## src/rtl/dct_stage_responder.sv

```systemverilog
`default_nettype none
// ============================================================================
// Module   : dct_stage_responder
// Purpose  : Datapath-side responder for the DCT control FSM. It counts
//            cycles (tally), creates the input-memory read address during the
//            load stage, times the butterfly and CORDIC stages, streams the
//            output index/valid, and flags enable-sequence violations.
// Revision : 1.0  initial release
//
// Ports
//   clk        in   rising-edge clock
//   reset      in   asynchronous active-low reset
//   clr        in   synchronous clear of all state (highest priority)
//   start_mem  in   load stage active
//   count_en   in   tally increment enable
//   msps_en    in   butterfly stage active
//   cord_en    in   CORDIC stage active
//   out_en     in   output stage active
//   tally      out  saturating cycle count since clr
//   mem_rd     out  input memory read strobe
//   mem_addr   out  input memory read address
//   msps_f     out  butterfly stage done (sticky)
//   cord_F     out  CORDIC stage done (sticky)
//   out_valid  out  output beat valid
//   out_idx    out  output coefficient index
//   out_f      out  output stage done (sticky)
//   proto_err  out  enable-sequence violation seen (sticky)
// ============================================================================
module dct_stage_responder #(
  parameter int CLOCK_LIM = 6,
  parameter int DCT_POINT = 16,
  parameter int ADDR_W    = 4,
  parameter int MSPS_CYC  = 20,
  parameter int CORD_CYC  = 12
) (
  input  logic                 clk,
  input  logic                 reset,
  input  logic                 clr,
  input  logic                 start_mem,
  input  logic                 count_en,
  input  logic                 msps_en,
  input  logic                 cord_en,
  input  logic                 out_en,
  output logic [CLOCK_LIM-1:0] tally,
  output logic                 mem_rd,
  output logic [ADDR_W-1:0]    mem_addr,
  output logic                 msps_f,
  output logic                 cord_F,
  output logic                 out_valid,
  output logic [ADDR_W-1:0]    out_idx,
  output logic                 out_f,
  output logic                 proto_err
);

  localparam logic [CLOCK_LIM-1:0] MSPS_LAST = CLOCK_LIM'(MSPS_CYC - 1);
  localparam logic [CLOCK_LIM-1:0] CORD_LAST = CLOCK_LIM'(CORD_CYC - 1);
  localparam logic [ADDR_W-1:0]    IDX_LAST  = ADDR_W'(DCT_POINT - 1);
  localparam logic [CLOCK_LIM-1:0] TALLY_MAX = '1;

  logic [CLOCK_LIM-1:0] tally_q,    tally_d;
  logic [CLOCK_LIM-1:0] msps_cnt_q, msps_cnt_d;
  logic [CLOCK_LIM-1:0] cord_cnt_q, cord_cnt_d;
  logic [ADDR_W-1:0]    out_idx_q,  out_idx_d;
  logic                 msps_f_q,   msps_f_d;
  logic                 cord_f_q,   cord_f_d;
  logic                 out_f_q,    out_f_d;
  logic                 perr_q,     perr_d;
  logic                 out_valid_w;

  // Combinational outputs are gated with reset so every output reads 0
  // while reset is held low, even if the enables are still driven.
  assign out_valid_w = out_en & ~out_f_q & reset;

  always_comb begin
    tally_d    = tally_q;
    msps_cnt_d = msps_cnt_q;
    msps_f_d   = msps_f_q;
    cord_cnt_d = cord_cnt_q;
    cord_f_d   = cord_f_q;
    out_idx_d  = out_idx_q;
    out_f_d    = out_f_q;
    perr_d     = perr_q;

    if (count_en && (tally_q != TALLY_MAX)) begin
      tally_d = tally_q + 1'b1;
    end

    // Stage counters stop at the terminal value; the done flag registers on
    // that same edge, so the flag rises exactly N edges after enable.
    if (msps_en && !msps_f_q) begin
      if (msps_cnt_q == MSPS_LAST) begin
        msps_f_d = 1'b1;
      end else begin
        msps_cnt_d = msps_cnt_q + 1'b1;
      end
    end

    if (cord_en && !cord_f_q) begin
      if (cord_cnt_q == CORD_LAST) begin
        cord_f_d = 1'b1;
      end else begin
        cord_cnt_d = cord_cnt_q + 1'b1;
      end
    end

    if (out_valid_w) begin
      if (out_idx_q == IDX_LAST) begin
        out_f_d = 1'b1;
      end else begin
        out_idx_d = out_idx_q + 1'b1;
      end
    end

    if ((cord_en && !msps_f_q) || (out_en && !cord_f_q) || (msps_en && cord_en)) begin
      perr_d = 1'b1;
    end

    if (clr) begin
      tally_d    = '0;
      msps_cnt_d = '0;
      msps_f_d   = 1'b0;
      cord_cnt_d = '0;
      cord_f_d   = 1'b0;
      out_idx_d  = '0;
      out_f_d    = 1'b0;
      perr_d     = 1'b0;
    end
  end

  always_ff @(posedge clk or negedge reset) begin
    if (!reset) begin
      tally_q    <= '0;
      msps_cnt_q <= '0;
      msps_f_q   <= 1'b0;
      cord_cnt_q <= '0;
      cord_f_q   <= 1'b0;
      out_idx_q  <= '0;
      out_f_q    <= 1'b0;
      perr_q     <= 1'b0;
    end else begin
      tally_q    <= tally_d;
      msps_cnt_q <= msps_cnt_d;
      msps_f_q   <= msps_f_d;
      cord_cnt_q <= cord_cnt_d;
      cord_f_q   <= cord_f_d;
      out_idx_q  <= out_idx_d;
      out_f_q    <= out_f_d;
      perr_q     <= perr_d;
    end
  end

  assign tally     = tally_q;
  assign mem_rd    = start_mem & reset;
  assign mem_addr  = mem_rd ? tally_q[ADDR_W-1:0] : '0;
  assign msps_f    = msps_f_q;
  assign cord_F    = cord_f_q;
  assign out_valid = out_valid_w;
  assign out_idx   = out_idx_q;
  assign out_f     = out_f_q;
  assign proto_err = perr_q;

endmodule
`default_nettype wire
```

## config.mk

```make
export PLATFORM = ihp-sg13g2
export DESIGN_NAME = dct_stage_responder
export DESIGN_NICKNAME = d
export VERILOG_FILES = /design/src/rtl/dct_stage_responder.sv
export SDC_FILE = /design/constraint.sdc
export NUM_CORES = 1
export LEC_CHECK = 0
export ABC_AREA = 0
export BUFFER_PORTS_ARGS = -buffer_cell sg13g2_buf_2
export CORE_MARGIN = 17
export CORE_UTILIZATION = 55
export DETAILED_ROUTE_END_ITERATION = 7
export HOLD_SLACK_MARGIN = 0.02
export PLACE_DENSITY_LB_ADDON = 0.3
export SLEW_MARGIN = 10
export SYNTH_ARGS = -nofsm -noshare
export SYNTH_HDL_FRONTEND = slang
export SYNTH_SLANG_ARGS = --single-unit
```

## constraint.sdc

```tcl
create_clock -name clk -period 1.2 [get_ports clk]
set_input_delay 0.12 -clock clk [delete_from_list [all_inputs] [get_ports clk]]
set_output_delay 0.12 -clock clk [all_outputs]
set_load 0.05 [all_outputs]
```

**Word-level counts from Yosys, hierarchy flattened**

Index checks and enable logic that the tools add are counted.

- Bits in registers: 26
- Input port bits: 8
- Word-level logic and storage cells: 70

- Add/subtract/negate cells: 4
- Equality and inequality tests: 7
- Muxes and demuxes: 23
- Bitwise operators: 4
- Reduce and logical (&&, ||, !) cells: 24

Operator list:

| cell | count |
|---|---|
| 6-bit 2-to-1 mux | 8 |
| 6-bit by 1-bit adder with 6-bit output (second input constant) | 3 |
| 4-bit 2-to-1 mux | 4 |
| 2-bit nonzero test | 8 |
| 2-bit AND reduction | 6 |
| 1-bit 2-to-1 mux | 11 |
| 6-bit by 4-bit == test with 1-bit output (second input constant) | 1 |
| 6-bit by 5-bit == test with 1-bit output (second input constant) | 1 |
| 1-bit logical AND | 6 |
| 2-bit != test (second input constant) | 3 |
| 6-bit != test (second input constant) | 1 |
| 4-bit by 1-bit adder with 4-bit output (second input constant) | 1 |
| 4-bit == test (second input constant) | 1 |
| 1-bit bitwise AND | 3 |
| 1-bit zero test | 2 |
| 1-bit logical OR | 2 |
| 1-bit NOT | 1 |

**Depth between registers and ports, before layout**

Gate-level depths: netlist of run 1.

- Depth after elaboration: 6
- Depth in mapped cells: 5
- Gate-level depth less buffers: 4

**Least setup slack after synthesis of run 1**

OpenSTA, ideal clock, no wires.

- Path kind: reg-to-reg
- From: register out_f_q (netlist: out_f)
- To: register out_idx_q[0] (netlist: out_idx[0])
- Setup time: 0.130 ns
- Data arrival time: 0.886 ns
- Path slack: 0.184 ns
- Cell stages (with the launch flop): 5
- Path buffers: 0
- Period minus slack after synthesis: 1.016 ns
- Cell sequence: dfrbpq_1 nand3b_1 inv_1 nor2_1 nor3_1

- Longest elaborated chain between the ends: 5

Ends and longest elaborated chain:

| item | line | RTL |
|---|---|---|
| start: declaration | 66 | `logic out_f_q, out_f_d;` |
| start signal: assignment | 147 | `out_f_q <= out_f_d;` |
| 1-bit NOT | 72 | `assign out_valid_w = out_en & ~out_f_q & reset;` |
| 1-bit bitwise AND (2 in a row) | 72 |  |
| net out_valid | 49 | `output logic out_valid,` |
| 2-bit nonzero test (no line) | -- |  |
| 2-bit AND reduction (no line) | -- |  |
| end signal: assignment | 146 | `out_idx_q <= out_idx_d;` |
| end: declaration | 63 | `logic [ADDR_W-1:0] out_idx_q, out_idx_d;` |

The timed path passes the listed nets, and every way through them passes these cells.
A chain may end at the register's enable or synchronous reset.

**Final worst setup path of run 1**

- From: register out_f_q (netlist: out_f)
- To: output out_valid

- Longest elaborated chain between the ends: 3

Ends and longest elaborated chain:

| item | line |
|---|---|
| 1-bit NOT | 72 |
| 1-bit bitwise AND (2 in a row) | 72 |
| end: declaration | 49 |

Every way passes these cells.

==> results of run 1 <==
## report_power, final
part           total [mW]  switching, mW  internal (mW)
registers            1.19         0.0129           1.18
clock network       0.262          0.173         0.0891
logic               0.110         0.0748         0.0349
total                1.57          0.261           1.31
## worst max path at each step
stage | cells after the start | endpoint
3_3_place_gp | 3 | tally[0]$_DFFE_PN0P_
4_1_cts | 3 | out_valid
5_1_grt | 3 | out_valid
6_report | 3 | out_valid
3_5_place_dp | 5 | out_idx[1]$_DFFE_PN0P_
2_1_floorplan | 4 | out_idx[0]$_DFFE_PN0P_
## layout by cell type (no fill, tap or decap)
master,Yosys,routed
buf_2,1,32
dfrbpq_1,26,26
nor2_1,25,25
a21oi_1,13,13
and2_1,10,10
inv_1,8,10
nor3_1,10,10
nand3_1,9,9
buf_1,3,7
xor2_1,6,6
nand2_1,4,4
nand2b_1,4,4
mux2_1,3,3
and4_1,3,3
and3_1,3,3
nor2b_2,2,2
nand2_2,2,2
nand4_1,2,2
nor4_1,2,2
o21ai_1,2,2
nand3b_1,1,1
nor2b_1,1,1
a221oi_1,1,1
nor2_2,1,1
## worst reg2reg max path: cells and delay by family, from the launching register on
family           cells  stage delay [ns]
and+or+nand+nor      3             0.41
DFF                  1             0.21
muxes                1             0.18
## cells by family (layout without fill, tap and decap cells)
group	count (synthesis)	in the layout	synth area share, %
muxes	3	3	2.31
AOI/OAI and AO/OA	16	16	6.39
xor gates and xnor gates	6	6	3.70
DFF	26	26	54.1
buffers and inverters	12	49	3.16
and+or+nand+nor	79	79	30.4
## metal layers
metal	part of all wire (%)	vias up	global-route usage, %
Metal3	42	19	8.97
Metal4	2.3	0	0.202
Metal1	-	573	-
Metal5	0	-	0
Metal2	56	502	15.8
## sequential cells by signal (all words and copies together) (netlist names)
name and flops:
cord_cnt_q 6, msps_cnt_q 6, tally 6, out_idx 4
cord_F 1, msps_f 1, out_f 1, proto_err 1
## cell type report
class,instances,area share [%]
Clock buffer,5,1.69
Clock inverter,2,0.407
Inverter,8,1.63
Multi-Input combinational cell,104,37.6
Sequential cell,26,47.6
Timing Repair Buffer,34,11.1
==> impl_metrics.toml, run 1 <==
[outcome]
status = "complete, no violations"

[clock_network]
cts_hold_buf = 0
clock_sinks = 26
root_buffer = "buf_2"
clkTransAtPathRegs_ns = 0.08
clk_latency_ns = 0.19
htreeDepth = 2
cts.repair.resized = 0
postCtsSetupBuffers = 0
cts.path.max_buffers = 2
cts_tree = "built"
numCtsBuffers = 5

[place]
place_area_um2 = 2620
gp_routability_congestion = 0.488
placed_cells = 172
dp_hpwl_mm = 3.19
pre_cts_slack_ns = 0.339
io_buffers = 27

[die]
die-width_um = 99.4
coreArea_um2 = 3920
pin_count = 28
die_area_um2 = 9890
row_count = 16
start_util_pct = 60.1
tapCellCount = 0
die_h_um = 99.4

[global_route]
gr-usage-all-layers_pct = 6.03
overflow = 0
grt_pass1_vias = 1070
antenna_found_initial = 0
grt_pass1_wl_mm = 6.57
grt_max_degree = 9

[final_layout]
seqCellArea_um2 = 1270
instances_no_fill = 179
multi_input_area_um2 = 1010
nNetsFinal = 187
antenna_cells = 0
final.fill_count = 183
fin_area_um2 = 2680
fin_util_pct = 68.3
area_delta_synth_final_pct = 13.6
layout-drive-gt1-share_pct = 20.7

[drt]
routedWlPerCell_um = 23.1
drc_errors = 0
wl_metal3_mm = 1.73
drt_iter0_drc = 62
drt_first_pass_iters = 4
dr_total_vias = 1094
viasPerCell = 6.11
detail-route-antenna-nets = 0
drt_wl_total_mm = 4.14
wl_metal2_mm = 2.31
wl_metal4_um = 97

[synth]
synth.top_cell.area_share_pct = 54.1
synth_area_leaders = "dfrbpq_1 (54%), nor2_1 (7.7%), a21oi_1 (5.0%)"
synthCells = 142
synth-seq-cells = 26
yosys-top-cells-count = "dfrbpq_1 (26), nor2_1 (25), a21oi_1 (13)"
syn_area_per_cell_um2 = 16.6
seq_area_frac_synth_pct = 54.1
ys_warn_count = 1
synth.distinct_cells = 24
synthesis.nets = 150
synth_most_common_cell = "dfrbpq_1"
yosysTopAreaCell = "dfrbpq_1"
synth_area_um2 = 2360
ys.flop_type = "dfrbpq_1"

[sta]
fin_setup_tns_ns = 0
grt_setup_unrepaired = "false"
hold_viol = 0
finalSetupViolations = 0
drv_slew = 0
holdWs_ns = 0.0789
maxSlewHeadroom_pct = 88.8
fin_crit_sh_pct = 85.6
worstMarginPinSlew_ns = 0.280
drv_fanout = 0
fin_skew_ns = 0.00532
fmax_mhz = 973
min_period_ns = 1.03
worst_slack_ns = 0.172

[setup_path]
arrival_ns = 0.91
slowest_stage = "nand3b_1"
crit_family = "buffers and inverters"
cp-startpoint = "out_f$_DFFE_PN0P_"
critical_path_class = "reg2out"
crit_fanout = 5
end_kind = "output pin"
r2r_start = "out_f$_DFFE_PN0P_"
required_ns = 1.08
rr_endpoint = "out_idx[1]$_DFFE_PN0P_"
reg2reg_depth = 4
ff2ff_setup_slack_ns = 0.29
cp_num_buf_inv = 2
critPathMaxStageDelay_ns = 0.24
crit_chain = "nand3b_1 > inv_1 > buf_2"
startpoint_type = "flop"

[pwr]
p_total_mw = 1.57
peakVddDrop_uv = 3820
leakagePower_nw = 91.9
powerDensity_nw_per_um2 = 586

[min_path]
min_path_cells = 2
worstHoldPathType = "in2reg"
worstHoldStart = "clr"
holdPathEnd = "cord_cnt_q[2]$_DFFE_PN0P_"

[flow_run]
cap_violations = 0
(Power assumes the default switching activity.)
==> run 2: changes to the inputs <==
CORE_UTILIZATION = 54   (was 55)
clock period = 1 ns   (was 1.2 ns; I/O delays follow)
==> run 2 against run 1 <==
Against the previous run: sequential share of layout area down 1.2 points; register-to-register slack got worse by 0.16 ns; first-iteration DRC count down 44%; clock power rose by 21%; final cell count rose by 3.9%; sequential power grew 20%; combinational power increased by 26%; global-route usage decreased by 0.13 points; via count down 4.8%; hold slack better by 0.012 ns; die area is 1.2% higher; total power rose by 20%; critical endpoint unchanged; largest power group unchanged.
==> impl_metrics.toml, run 2 (synthesis results as in run 1) <==
[die]
start_util_pct = 59.2
row_count = 16
tapCellCount = 0
coreArea_um2 = 3980
die-width_um = 100
die_area_um2 = 10000
die_h_um = 100
pin_count = 28

[pwr]
peakVddDrop_uv = 7190
powerDensity_nw_per_um2 = 687
leakagePower_nw = 90.5

[drt]
drt_wl_total_mm = 3.95
viasPerCell = 5.60
routedWlPerCell_um = 21.2
detail-route-antenna-nets = 0
drt_first_pass_iters = 4
drt_iter0_drc = 35
dr_total_vias = 1042
drc_errors = 0

[sta]
worstMarginPinSlew_ns = 0.275
drv_slew = 0
fin_crit_sh_pct = 92.2
maxSlewHeadroom_pct = 89.0
finalSetupViolations = 0
fmax_mhz = 1080
grt_setup_unrepaired = "false"
fin_setup_tns_ns = 0
worst_slack_ns = 0.0775
drv_fanout = 0
min_period_ns = 0.922
fin_skew_ns = 0.0104
hold_viol = 0

[setup_path]
required_ns = 0.90
ff2ff_setup_slack_ns = 0.13
startpoint_type = "flop"
r2r_start = "msps_cnt_q[3]$_DFFE_PN0P_"
cp-startpoint = "out_f$_DFFE_PN0P_"
arrival_ns = 0.82
worstSetupEndpoint = "out_valid"
end_kind = "output pin"
reg2reg_depth = 4
crit_fanout = 3
rr_endpoint = "msps_cnt_q[1]$_DFFE_PN0P_"
critical_path_class = "reg2out"

[clock_network]
htreeDepth = 2
clock_sinks = 26
cts.path.max_buffers = 2
cts_tree = "built"
root_buffer = "buf_2"
clkTransAtPathRegs_ns = 0.08
numCtsBuffers = 5
clk_latency_ns = 0.20

[place]
pre_cts_slack_ns = 0.153
io_buffers = 27
dp_hpwl_mm = 3.17
gp_routability_congestion = 0.476

[final_layout]
area_delta_synth_final_pct = 16.6
final_cell_mix = "buf_2 (32), nor2_1 (25), dfrbpq_1 (25), a21oi_1 (13), buf_1 (12)"
layout-drive-gt1-share_pct = 21.5
nNetsFinal = 194
antenna_cells = 0
final_common_cell = "buf_2"

[global_route]
antenna_found_initial = 0
grt_pass1_vias = 1021
grt_max_degree = 9
overflow = 0
gr-usage-all-layers_pct = 5.89
grt_pass1_wl_mm = 6.28

[outcome]
status = "complete, no violations"

[flow_run]
cap_violations = 0

[min_path]
worstHoldPathType = "in2reg"
## run 2: cell type report
type / instances / area, um2
clock inverters: 2 / 10.9
fillers: 195 / 1230
flip-flops and latches: 26 / 1280
clock buffers: 5 / 45.4
multi-input cells: 104 / 1010
inverters: 8 / 45.4
repair buffers: 41 / 363
## run 2: how the worst min path moves through the flow
| stage | from | to | depth (start not counted) |
|---|---|---|---|
| after floorplan | reset | cord_F$_DFFE_PN0P_ | 0 |
| after global placement | clr | tally[5]$_DFFE_PN0P_ | 2 |
| after detailed placement | clr | tally[5]$_DFFE_PN0P_ | 2 |
| after CTS | clr | out_idx[3]$_DFFE_PN0P_ | 2 |
| after global routing | reset | tally[2]$_DFFE_PN0P_ | 1 |
| final | cord_en | cord_F$_DFFE_PN0P_ | 3 |
## run 2: report_power, final
| group | internal, mW | switching [mW] |
|---|---|---|
| sequential | 1.42 | 0.0136 |
| combinational | 0.0485 | 0.0907 |
| clock | 0.107 | 0.209 |
| total | 1.57 | 0.313 |
## run 2: per-layer routing
layer,vias up,track usage [%],wire length [um]
Metal5,-,0,0
Metal4,0,0,67
Metal3,17,9.05,1590
Metal2,437,15.3,2300
Metal1,588,-,-
## run 2: timing repair
action / in CTS / in global routing
setup endpoints to repair: 0 / 1
hold endpoints to repair: 0 / 2
hold buffers: 0 / 1
gates resized for setup: 0 / 3
setup buffers: 0 / 1
## run 2: critical path, cell delays in order (launching register included)
cell and delay, ns:
dfrbpq_2 0.21, nand3b_1 0.13, buf_2 0.12, inv_2 0.04, buf_4 0.12
## run 2: metrics by stage
stage / utilization [%] / total power [mW] / instances / cell area (um2) / hold slack (ns)
floorplan: - / 1.54 / 142 / 2360 / 0.197
global placement: 66.8 / 1.59 / 177 / 2660 / 0.260
detailed placement: 66.8 / 1.60 / 177 / 2660 / 0.264
CTS: 68.2 / 1.89 / 184 / 2710 / 0.0397
global route: 69.1 / 1.95 / 186 / 2750 / 0.0667
finish: 69.1 / 1.89 / 186 / 2750 / 0.0912
